File: src/rtl/axi2wb_bridge.sv
// AXI4-Lite slave to Wishbone classic master, one transaction at a time; the cycle starts on the accept edge.
// Response is registered one cycle after ack/err/timeout and held until ready; AXI is stalled while busy.
module axi2wb_bridge #(
  parameter int ADDR_W  = 32,
  parameter int DATA_W  = 32,
  parameter int TIMEOUT = 256
) (
  input  logic                clk,
  input  logic                rst_n,
  input  logic [ADDR_W-1:0]   s_awaddr,
  input  logic                s_awvalid,
  output logic                s_awready,
  input  logic [DATA_W-1:0]   s_wdata,
  input  logic [DATA_W/8-1:0] s_wstrb,
  input  logic                s_wvalid,
  output logic                s_wready,
  output logic [1:0]          s_bresp,
  output logic                s_bvalid,
  input  logic                s_bready,
  input  logic [ADDR_W-1:0]   s_araddr,
  input  logic                s_arvalid,
  output logic                s_arready,
  output logic [DATA_W-1:0]   s_rdata,
  output logic [1:0]          s_rresp,
  output logic                s_rvalid,
  input  logic                s_rready,
  output logic [ADDR_W-1:0]   wb_adr_o,
  output logic [DATA_W-1:0]   wb_dat_o,
  input  logic [DATA_W-1:0]   wb_dat_i,
  output logic [DATA_W/8-1:0] wb_sel_o,
  output logic                wb_we_o,
  output logic                wb_cyc_o,
  output logic                wb_stb_o,
  input  logic                wb_ack_i,
  input  logic                wb_err_i
);

  localparam int STRB_W = DATA_W / 8;
  localparam int CNT_W  = $clog2(TIMEOUT);

  typedef enum logic [2:0] {IDLE, WB_WR, WB_RD, B_RESP, R_RESP} state_t;

  state_t              state_q, state_d;
  logic                aw_held_q, aw_held_d, w_held_q, w_held_d, ar_held_q, ar_held_d;
  logic                last_was_write_q, last_was_write_d;
  logic [ADDR_W-1:0]   aw_addr_q, aw_addr_d, ar_addr_q, ar_addr_d;
  logic [DATA_W-1:0]   w_data_q, w_data_d;
  logic [STRB_W-1:0]   w_strb_q, w_strb_d;
  logic                aw_rdy_q, aw_rdy_d, w_rdy_q, w_rdy_d, ar_rdy_q, ar_rdy_d;
  logic                bvalid_q, bvalid_d, rvalid_q, rvalid_d;
  logic [1:0]          bresp_q, bresp_d, rresp_q, rresp_d;
  logic [DATA_W-1:0]   rdata_q, rdata_d;
  logic [ADDR_W-1:0]   wb_adr_q, wb_adr_d;
  logic [DATA_W-1:0]   wb_dat_q, wb_dat_d;
  logic [STRB_W-1:0]   wb_sel_q, wb_sel_d;
  logic                wb_we_q, wb_we_d, wb_cyc_q, wb_cyc_d;
  logic [CNT_W-1:0]    cnt_q, cnt_d;

  logic aw_hs, w_hs, ar_hs, wr_elig, rd_elig, start_wr, start_rd;
  logic wb_term;
  logic [1:0] wb_resp;

  assign aw_hs   = s_awvalid && aw_rdy_q;
  assign w_hs    = s_wvalid && w_rdy_q;
  assign ar_hs   = s_arvalid && ar_rdy_q;
  assign wr_elig = (aw_held_q || aw_hs) && (w_held_q || w_hs);
  // An AR that loses arbitration to a write stays parked in ar_held_q.
  assign rd_elig = ar_held_q || ar_hs;
  assign start_wr = wr_elig && (!rd_elig || !last_was_write_q);
  assign start_rd = rd_elig && !start_wr;

  assign wb_term = wb_ack_i || wb_err_i || (cnt_q == CNT_W'(TIMEOUT - 1));
  assign wb_resp = wb_err_i ? 2'b10 : (wb_ack_i ? 2'b00 : 2'b11);

  always_comb begin
    state_d          = state_q;
    aw_held_d        = aw_held_q;
    w_held_d         = w_held_q;
    ar_held_d        = ar_held_q;
    last_was_write_d = last_was_write_q;
    aw_addr_d        = aw_addr_q;
    ar_addr_d        = ar_addr_q;
    w_data_d         = w_data_q;
    w_strb_d         = w_strb_q;
    bresp_d          = bresp_q;
    rresp_d          = rresp_q;
    rdata_d          = rdata_q;
    wb_adr_d         = wb_adr_q;
    wb_dat_d         = wb_dat_q;
    wb_sel_d         = wb_sel_q;
    cnt_d            = cnt_q;

    if (aw_hs) begin
      aw_held_d = 1'b1;
      aw_addr_d = s_awaddr;
    end
    if (w_hs) begin
      w_held_d = 1'b1;
      w_data_d = s_wdata;
      w_strb_d = s_wstrb;
    end
    if (ar_hs) begin
      ar_held_d = 1'b1;
      ar_addr_d = s_araddr;
    end

    unique case (state_q)
      IDLE: begin
        if (start_wr) begin
          state_d          = WB_WR;
          last_was_write_d = 1'b1;
          cnt_d            = '0;
          wb_adr_d         = aw_held_q ? aw_addr_q : s_awaddr;
          wb_dat_d         = w_held_q ? w_data_q : s_wdata;
          wb_sel_d         = w_held_q ? w_strb_q : s_wstrb;
        end else if (start_rd) begin
          state_d          = WB_RD;
          last_was_write_d = 1'b0;
          cnt_d            = '0;
          wb_adr_d         = ar_held_q ? ar_addr_q : s_araddr;
          wb_sel_d         = '1;
        end
      end
      WB_WR: begin
        if (wb_term) begin
          state_d = B_RESP;
          bresp_d = wb_resp;
        end else begin
          cnt_d = cnt_q + CNT_W'(1);
        end
      end
      WB_RD: begin
        if (wb_term) begin
          state_d = R_RESP;
          rresp_d = wb_resp;
          rdata_d = (wb_ack_i && !wb_err_i) ? wb_dat_i : '0;
        end else begin
          cnt_d = cnt_q + CNT_W'(1);
        end
      end
      B_RESP: begin
        if (s_bready) begin
          state_d   = IDLE;
          aw_held_d = 1'b0;
          w_held_d  = 1'b0;
        end
      end
      R_RESP: begin
        if (s_rready) begin
          state_d   = IDLE;
          ar_held_d = 1'b0;
        end
      end
      default: state_d = IDLE;
    endcase

    // Handshake and cycle outputs are registered from the next-state view.
    aw_rdy_d = (state_d == IDLE) && !aw_held_d;
    w_rdy_d  = (state_d == IDLE) && !w_held_d;
    ar_rdy_d = (state_d == IDLE) && !ar_held_d && !aw_held_d && !w_held_d;
    bvalid_d = (state_d == B_RESP);
    rvalid_d = (state_d == R_RESP);
    wb_cyc_d = (state_d == WB_WR) || (state_d == WB_RD);
    wb_we_d  = (state_d == WB_WR);
  end

  always_ff @(posedge clk) begin
    if (!rst_n) begin
      state_q          <= IDLE;
      aw_held_q        <= 1'b0;
      w_held_q         <= 1'b0;
      ar_held_q        <= 1'b0;
      last_was_write_q <= 1'b0;
      aw_addr_q        <= '0;
      ar_addr_q        <= '0;
      w_data_q         <= '0;
      w_strb_q         <= '0;
      aw_rdy_q         <= 1'b0;
      w_rdy_q          <= 1'b0;
      ar_rdy_q         <= 1'b0;
      bvalid_q         <= 1'b0;
      rvalid_q         <= 1'b0;
      bresp_q          <= 2'b00;
      rresp_q          <= 2'b00;
      rdata_q          <= '0;
      wb_adr_q         <= '0;
      wb_dat_q         <= '0;
      wb_sel_q         <= '0;
      wb_we_q          <= 1'b0;
      wb_cyc_q         <= 1'b0;
      cnt_q            <= '0;
    end else begin
      state_q          <= state_d;
      aw_held_q        <= aw_held_d;
      w_held_q         <= w_held_d;
      ar_held_q        <= ar_held_d;
      last_was_write_q <= last_was_write_d;
      aw_addr_q        <= aw_addr_d;
      ar_addr_q        <= ar_addr_d;
      w_data_q         <= w_data_d;
      w_strb_q         <= w_strb_d;
      aw_rdy_q         <= aw_rdy_d;
      w_rdy_q          <= w_rdy_d;
      ar_rdy_q         <= ar_rdy_d;
      bvalid_q         <= bvalid_d;
      rvalid_q         <= rvalid_d;
      bresp_q          <= bresp_d;
      rresp_q          <= rresp_d;
      rdata_q          <= rdata_d;
      wb_adr_q         <= wb_adr_d;
      wb_dat_q         <= wb_dat_d;
      wb_sel_q         <= wb_sel_d;
      wb_we_q          <= wb_we_d;
      wb_cyc_q         <= wb_cyc_d;
      cnt_q            <= cnt_d;
    end
  end

  assign s_awready = aw_rdy_q;
  assign s_wready  = w_rdy_q;
  assign s_arready = ar_rdy_q;
  assign s_bvalid  = bvalid_q;
  assign s_bresp   = bresp_q;
  assign s_rvalid  = rvalid_q;
  assign s_rresp   = rresp_q;
  assign s_rdata   = rdata_q;
  assign wb_adr_o  = wb_adr_q;
  assign wb_dat_o  = wb_dat_q;
  assign wb_sel_o  = wb_sel_q;
  assign wb_we_o   = wb_we_q;
  assign wb_cyc_o  = wb_cyc_q;
  assign wb_stb_o  = wb_cyc_q;

endmodule

File: config.mk
export PLATFORM = asap7
export DESIGN_NAME = axi2wb_bridge
export DESIGN_NICKNAME = d
export VERILOG_FILES = /design/src/rtl/axi2wb_bridge.sv
export SDC_FILE = /design/constraint.sdc
export NUM_CORES = 1
export LEC_CHECK = 0
export BUFFER_PORTS_ARGS = -buffer_cell BUFx2_ASAP7_75t_R
export CAP_MARGIN = 30
export CORE_AREA = 1 1 21.7 26
export CORNER = BC
export CTS_BUF_LIST = BUFx8_ASAP7_75t_R BUFx16f_ASAP7_75t_R
export CTS_CLUSTER_DIAMETER = 30
export DETAILED_ROUTE_END_ITERATION = 10
export DIE_AREA = 0 0 22.7 27
export GPL_TIMING_DRIVEN = 0
export PLACE_DENSITY_LB_ADDON = 0.2
export SYNTH_ARGS = -nofsm -noshare
export SYNTH_HDL_FRONTEND = slang
export SYNTH_SLANG_ARGS = --single-unit
File: constraint.sdc
# times in ps, capacitances in fF
create_clock -name clk -period 616 [get_ports clk]
set_input_delay 61.6 -clock clk [delete_from_list [all_inputs] [get_ports clk]]
set_output_delay 61.6 -clock clk [all_outputs]
set_load 10 [all_outputs]
==> results.cfg, run 1 <==
[cts]
cts_tree = done
ctsResizeCount = 0
cts_setup_buffers = 0
clk_pin_slew_worst_paths_ps = 16
cts_sinks = 225
cts-hold-fix-buffers = 0
h-tree-depth = 1
clk_latency_ps = 65
max-clock-path-buffers = 3
root_buffer = BUFx8
cts_buffers = 14

[placed_design]
dp_slack_ps = 363
hpwl_microns = 3270
port_buffers = 252
place_congestion = 0.564
dpl.cell_count = 1621
place_area_sq_um = 175

[power]
powerDensity_mw_per_mm2 = 13100
power_switching_uw = 920
pwr-share-comb_pct = 45.8
leakage_nw = 113
seqPwrFrac_pct = 35.3
swShare_pct = 38.8
p_clk_share_pct = 18.8
p_int_mw = 1.45
ir_worst_vdd_uv = 2940

[setup_path]
startpoint_type = register
path_class = reg2reg
cp_max_fo = 10
end_kind = register
required_ps = 670
critical_path_arrival_ps = 295

[timing]
rsz0062_at_grt = false
fmax_ghz = 4.14
fin_crit_ps = 241
drv_slew = 0
tightest_slew_ps = 84.8
hold_violations = 0
holdWs_ps = 17.3
fin_ws_ps = 375
post-route-period-util_pct = 39.2
skew_ps = 7.91
setup-tns-final_ps = 0
relSlewSlack_pct = 73.5
setup_violations = 0

[detailed_routing]
viasPerCell = 7.12
vias = 11700
post-route-drc-count = 0
drtIter0Drc = 265
antenna_left = 0
wl_microns = 4320
routedWlPerCell_microns = 2.63
dr.pass1.iters = 4

[yosys]
synth.most_common_cell = DFFHQNx1
ys_warn_count = 1
syn_nets = 1326
netlist_area_sq_um = 151
yosysTopAreaCellShare_pct = 43.3
synth.distinct_cells = 26
synthArstFlopShare_pct = 0
synth-seq-cells = 225
ys_seq_area_share_pct = 43.3
synth_ff_type = DFFHQNx1
synthCells = 1185
synth_common_cells = DFFHQNx1, OA211x2, AO21x1
yosysTopAreaCell = DFFHQNx1
synth.avg_cell_area_sq_um = 0.128
synth.area.top_cells = DFFHQNx1, OA211x2, AO21x1

[grt]
grt_pass1_vias = 11100
grt_pass1_wl_microns = 6390
grt.total_usage_pct = 8.32
grt_start_max_net_pins = 25
grt.overflow.total = 0

[cells_and_area]
nets = 1594
layout-drive-gt1-share_pct = 44.5
diodes = 0
syn_to_final_growth_pct = 19.3
instances_no_fill = 1645
stdcell_area_sq_um = 181

[floorplanning]
fp-row-count = 92
core_sq_um = 512
die_height_microns = 27
die_w_microns = 22.7
io_pins = 253
start_util_pct = 29.5
die_area_sq_um = 613

[run_status]
run_status = completed

[job]
max_cap_violations = 0

[worst_hold_path]
worst_hold_path_type = in2reg
[sequential cells by signal, summed over array words and instances (netlist names), 3 cells and up]
signal and count:
ar_addr_q 32, aw_addr_q 32, s_rdata 32, w_data_q 32
wb_adr_o 32, wb_dat_o 32, cnt_q 8, w_strb_q 4
wb_sel_o 4, state_q 3
[worst paths after layout]
kind	startpoint	to	slack, ps	cells after the start
min	s_wdata[31]	w_data_q[31]$_SDFFE_PN0P_	17	2
max reg2reg	w_held_q$_SDFF_PN0_	wb_adr_o[18]$_SDFFE_PN0P_	375	7
max	w_held_q$_SDFF_PN0_	wb_adr_o[18]$_SDFFE_PN0P_	375	7
min reg2reg	s_rresp[1]$_SDFFE_PN0P_	s_rresp[1]$_SDFFE_PN0P_	41	1
[metrics by stage]
step,utilization [%],power [mW]
after floorplan,-,1.75
after global placement,34.2,1.95
after detailed placement,34.2,1.95
after CTS,35.3,2.39
after global routing,35.3,2.45
final,35.3,2.37
[cell type report]
cell class,count,area (sq um)
Timing Repair Buffer,252,18.4
Sequential cell,225,65.6
Inverter,128,5.70
Tap cell,184,5.37
Clock buffer,18,5.04
Multi-Input combinational cell,731,72.4
Fill cell,2557,332
Buffer,101,7.68
Clock inverter,6,0.467
[logic make-up after synthesis]
group	synth area share, %
DFF	43.3
AOI/OAI and AO/OA	31.0
and+or+nand+nor	16.8
buffers and inverters	8.84
[power groups by stage]
stage / Sequential [mW] / Combinational [mW] / Clock [mW]
after floorplan: 0.854 / 0.892 / 0
after global routing: 0.842 / 1.14 / 0.471
after CTS: 0.839 / 1.10 / 0.455
final: 0.838 / 1.09 / 0.446
after detailed placement: 0.858 / 1.09 / 0
after global placement: 0.858 / 1.09 / 0
[routing by layer]
metal	up-vias	routed length, microns	track usage [%]
M7	-	0	0
M6	0	0	0
M5	0	218	2.74
M4	178	317	2.16
M3	581	2110	17.3
M2	6353	1680	18.2
M1	4596	-	-
[worst max-delay path, cell delays in order, from the launching register on]
cell and delay (ps):
DFFHQNx1 47, INVx2 19, AO21x1 25, AO21x1 19, BUFx2 26, NAND2x1 34, BUFx2 31, OA211x2 25
[cells in the final DEF (no fill, tap or decap), types with 3 or more instances in the layout]
master / n
DFFHQNx1: 225
AND3x1: 17
AOI21x1: 7
INVx5: 3
BUFx8: 5
INVx2: 6
OR4x1: 4
OR3x1: 5
OA211x2: 211
BUFx16f: 13
NAND2x1: 147
BUFx6f: 3
AO22x1: 32
AO21x1: 173
INVx1: 124
OA21x2: 14
BUFx2: 343
NOR2x1: 72
AND2x2: 37
BUFx3: 7
(Power assumes the default switching activity.)
==> run 2: changes to the inputs <==
- clock period: 616 -> 210 ps (I/O delays scaled with it)
==> run 2 against run 1 <==
Register-to-register slack got worse by 370 ps. Setup slack got worse by 370 ps. Sequential share of layout area down 4.9 points. Clock skew barely moved. Power grew to 3.1 times the previous value. Worst hold slack got worse by 14 ps. Critical path depth unchanged. Non-clock buffer count rose by 375. Clock power rose to 2.9 times the previous value. Core utilization is 5.5 points higher. Cell count increased by 23%. Fmax grew 16%.
==> results.cfg, run 2 (synthesis results as in run 1) <==
[timing]
fin_ws_ps = 1.56
drv_slew = 0
fin_crit_ps = 208
post-route-period-util_pct = 99.3
rsz0062_at_grt = true
holdWs_ps = 2.90
fmax_ghz = 4.80
hold_violations = 0
tightest_slew_ps = 84.8
skew_ps = 7.90
relSlewSlack_pct = 73.5
setup_violations = 0

[floorplanning]
die_area_sq_um = 613
die_height_microns = 27
start_util_pct = 29.5
io_pins = 253
die_w_microns = 22.7
core_sq_um = 512
fp-row-count = 92

[detailed_routing]
dr.pass1.iters = 4
post-route-drc-count = 0
wl_m3_microns = 2380
antenna_left = 0
wl_m4_microns = 311
drtIter0Drc = 324
vias = 13400
viasPerCell = 6.65
wl_microns = 4660
routedWlPerCell_microns = 2.31
m2_length_microns = 1780

[run_status]
run_status = completed

[placed_design]
dp_slack_ps = -34.7
place_congestion = 0.564
port_buffers = 252
hpwl_microns = 3270

[setup_path]
cp_max_fo = 6
r2r_cells = 7
rrSetupSlack_ps = 2
path_class = reg2reg
end_kind = register
required_ps = 270
path_cells = INVx4 > AO21x2 > AO222x2 > BUFx3 > OA211x2 > AO21x1 > OA211x2
slowest_delay_ps = 44
regToRegStartpoint = s_arready$_SDFF_PN0_
critical_path_arrival_ps = 269
r2r-end = wb_adr_o[25]$_SDFFE_PN0P_
startpoint_type = register
crit_slowest_cell = DFFHQNx1
cp_common_cell = OA211x2

[power]
pwr-share-comb_pct = 48.2
p_clk_share_pct = 18.0
ir_worst_vdd_uv = 9130
powerDensity_mw_per_mm2 = 34900
leakage_nw = 133
swShare_pct = 38.4
seqPwrFrac_pct = 33.7
power_switching_mw = 2.80
p_int_mw = 4.49

[cells_and_area]
nFillCells = 2680
final_cell_mix = BUFx2, DFFHQNx1, OA211x2
nets = 1970
layout-drive-gt1-share_pct = 56.1
diodes = 0
syn_to_final_growth_pct = 38.0
final_common_cell = BUFx2

[grt]
grt.overflow.total = 0
grt_pass1_wl_microns = 6940
grt_start_max_net_pins = 25
grt_pass1_vias = 13000
grt.total_usage_pct = 8.89

[worst_hold_path]
whs_path_depth = 4
worst_hold_path_type = in2reg
hp-start = s_awaddr[2]
hold_path_end = aw_addr_q[2]$_SDFFE_PN0P_

[cts]
root_buffer = BUFx8
cts_buffers = 14
cts_sinks = 225
clk_pin_slew_worst_paths_ps = 17
h-tree-depth = 1
clk_latency_ps = 65
cts_tree = done
max-clock-path-buffers = 3

[job]
max_cap_violations = 0
[run 2: cell types whose count changed in the layout (fill, tap and decap cells not counted), moves of 2 or more]
| cell | before | now |
|---|---|---|
| NAND2x1 | 147 | 145 |
| BUFx4f | 0 | 6 |
| BUFx2 | 343 | 699 |
| NAND2x2 | 0 | 2 |
| BUFx6f | 3 | 6 |
| BUFx3 | 7 | 17 |
| DFFHQNx1 | 225 | 223 |
| DFFHQNx2 | 0 | 2 |
[run 2: power by group through the flow]
stage / logic (mW) / clock network (mW) / registers (mW)
finish: 3.51 / 1.31 / 2.46
global route: 3.67 / 1.38 / 2.47
CTS: 3.48 / 1.34 / 2.46
detailed placement: 3.21 / 0 / 2.52
global placement: 3.20 / 0 / 2.52
floorplan: 2.62 / 0 / 2.50
[run 2: per-stage QoR]
stage          std cells  cell area, sq um  util (%)  power, mW  TNS [ps]
2_1_floorplan       1185               151         -       5.12         0
3_3_place_gp        1621               175      34.2       5.72     -1506
3_5_place_dp        1621               175      34.2       5.73     -1529
4_1_cts             1980               205      40.1       7.27     -11.2
5_1_grt             2021               209      40.8       7.52     -51.0
6_report            2021               209      40.8       7.28         0
[run 2: worst max path at each step]
stage	slack, ps	end	start	cells past startpoint
after floorplan	2	wb_adr_o[22]$_SDFFE_PN0P_	s_arready$_SDFF_PN0_	7
final	2	wb_adr_o[25]$_SDFFE_PN0P_	s_arready$_SDFF_PN0_	7
after CTS	-1	wb_adr_o[6]$_SDFFE_PN0P_	w_held_q$_SDFF_PN0_	7
after detailed placement	-35	wb_adr_o[20]$_SDFFE_PN0P_	w_held_q$_SDFF_PN0_	7
after global routing	-4	wb_adr_o[25]$_SDFFE_PN0P_	s_arready$_SDFF_PN0_	7
after global placement	-34	wb_adr_o[19]$_SDFFE_PN0P_	w_held_q$_SDFF_PN0_	7
[run 2: what timing repair did]
item,CTS,global route
resized for setup,9,15
endpoints found under the setup margin,70,78
gates cloned,0,3
hold endpoints to repair,181,22
pin swaps,1,4
setup buffers,4,8
hold buffers,331,30
[run 2: critical path, delay by kind of cell, from the launching register on]
kind,cells,cell delay [ps]
compound gates,5,129
flops,1,44
buf+inv,2,32
[run 2: routing by layer]
layer	up-vias	GRT usage [%]	part of all wire (%)
M7	-	0	0
M6	0	0	0
M5	0	2.52	4.0
M4	183	1.83	6.7
M3	642	19.3	51
M2	7257	19.3	38
M1	5353	-	-
[run 2: layout make-up]
class	instances	area, sq um	share of cell area (%)
well taps	184	5.37	2.57
repair buffers	627	46.0	22.0
inverters	128	5.72	2.74
clock buffers	18	5.04	2.41
clock inverters	6	0.467	0.223
plain buffers	101	8.05	3.85
flip-flops and latches	225	65.6	31.4
multi-input cells	732	72.7	34.8
==> run 3: changes to the inputs <==
- CTS_BUF_LIST: BUFx8_ASAP7_75t_R BUFx16f_ASAP7_75t_R -> BUFx8_ASAP7_75t_R
==> run 3 against run 2 <==
Sequential power about the same. Combinational power about the same. Non-clock buffer count up 8. Clock power up 5%. Critical endpoint is now wb_adr_o[14]$_SDFFE_PN0P_. Largest power group unchanged. Clock skew down 2.4 ps.
==> results.cfg, run 3 (synthesis results as in run 1) <==
[timing]
fin_ws_ps = 0.0742
hold_violations = 0
fin_crit_ps = 210
relSlewSlack_pct = 73.1
rsz0062_at_grt = true
setup_violations = 0
skew_ps = 5.53
fmax_ghz = 4.76
post-route-period-util_pct = 100
drv_slew = 0
tightest_slew_ps = 86.0

[floorplanning]
start_util_pct = 29.5
io_pins = 253
die_area_sq_um = 613
die_height_microns = 27
fp-row-count = 92
die_w_microns = 22.7
core_sq_um = 512

[setup_path]
cp_max_fo = 10
critical_path_arrival_ps = 272
path_class = reg2reg
startpoint_type = register
end_kind = register
required_ps = 272
rrSetupSlack_ps = 0.07

[grt]
grt_pass1_wl_microns = 7050
grt.total_usage_pct = 9.01
grt_start_max_net_pins = 14
grt.overflow.total = 0
grt_pass1_vias = 13200

[cells_and_area]
stdcell_area_sq_um = 211
diodes = 0
nets = 1992
instances_no_fill = 2052
nFillCells = 2698
syn_to_final_growth_pct = 39.1
final_cell_mix = BUFx2, DFFHQNx1, OA211x2
final_common_cell = BUFx2
layout-drive-gt1-share_pct = 56.5
fin_util_pct = 41.1

[cts]
clk_latency_ps = 67
cts_tree = done
cts_buffers = 28
clk_pin_slew_worst_paths_ps = 12
h-tree-depth = 1
max-clock-path-buffers = 3
cts_sinks = 225
root_buffer = BUFx8

[placed_design]
place_congestion = 0.564
dpl.cell_count = 1621
hpwl_microns = 3270
place_area_sq_um = 175
port_buffers = 252
dp_slack_ps = -34.7

[power]
powerDensity_mw_per_mm2 = 34900
leakage_nw = 133
ir_worst_vdd_uv = 7830
power_mw = 7.36

[detailed_routing]
post-route-drc-count = 0
drtIter0Drc = 291
wl_microns = 4720
antenna_left = 0
viasPerCell = 6.60
vias = 13600
routedWlPerCell_microns = 2.30
dr.pass1.iters = 4

[worst_hold_path]
worst_hold_path_type = in2reg

[run_status]
run_status = completed

[job]
max_cap_violations = 0
-- run 3: changes by cell type in the layout (fill, tap and decap cells not counted), sizes merged --
| cell | previous run | this run |
|---|---|---|
| INV | 134 | 141 |
| BUF | 746 | 770 |
-- run 3: cell type report --
cell class	count	area, sq um	share of cell area, %
repair buffers	635	46.6	22.1
clock buffers	34	5.95	2.82
inverters	128	5.72	2.71
plain buffers	101	7.95	3.77
flip-flops and latches	225	65.6	31.2
well taps	184	5.37	2.55
clock inverters	13	0.700	0.332
multi-input cells	732	72.7	34.5
-- run 3: timing repair --
action                                  in CTS  in global routing
setup buffers                                5                  6
cloned                                       0                  3
hold buffers                               335                 35
hold endpoints to repair                   187                 25
gates resized for setup                     12                  9
endpoints found under the setup margin      71                 65
pin swaps                                    1                  2
-- run 3: worst paths after layout --
check / depth (start not counted) / startpoint / endpoint
worst max-delay path: 7 / s_arready$_SDFF_PN0_ / wb_adr_o[14]$_SDFFE_PN0P_
worst min-delay path: 4 / s_wstrb[3] / w_strb_q[3]$_SDFFE_PN0P_
worst max register to register: 7 / s_arready$_SDFF_PN0_ / wb_adr_o[14]$_SDFFE_PN0P_
worst min register to register: 1 / s_rresp[1]$_SDFFE_PN0P_ / s_rresp[1]$_SDFFE_PN0P_
-- run 3: per-stage QoR --
step / hold WS [ps] / TNS, ps
3_5_place_dp: 40.5 / -1529
4_1_cts: -22.8 / 0
6_report: 3.04 / 0
2_1_floorplan: 31.1 / 0
3_3_place_gp: 40.6 / -1506
5_1_grt: 0.0316 / -80.0
-- run 3: worst max-delay path, cell delays in order, from the launching register on --
cell	delay (ps)
DFFHQNx1	44
INVx4	7
AO21x2	21
AO222x2	44
BUFx6f	22
OA211x2	27
AO21x1	16
OA211x2	22
-- run 3: where the power goes --
part / internal, mW / leakage [nW] / switching, mW
registers: 2.27 / 36.9 / 0.192
clock network: 0.746 / 5.53 / 0.629
logic: 1.54 / 90.8 / 1.98
total: 4.56 / 133 / 2.80
-- run 3: metal layers --
metal  vias to the layer above  wire, microns  part of all wire, %  global-route usage, %
M1                        5406              -                    -                      -
M6                           0              0                    0                      0
M3                         628           2390                   51                   19.5
M4                         208            325                  6.9                   2.03
M2                        7309           1790                   38                   19.4
M7                           -              0                    0                      0
M5                           0            208                  4.4                   2.65
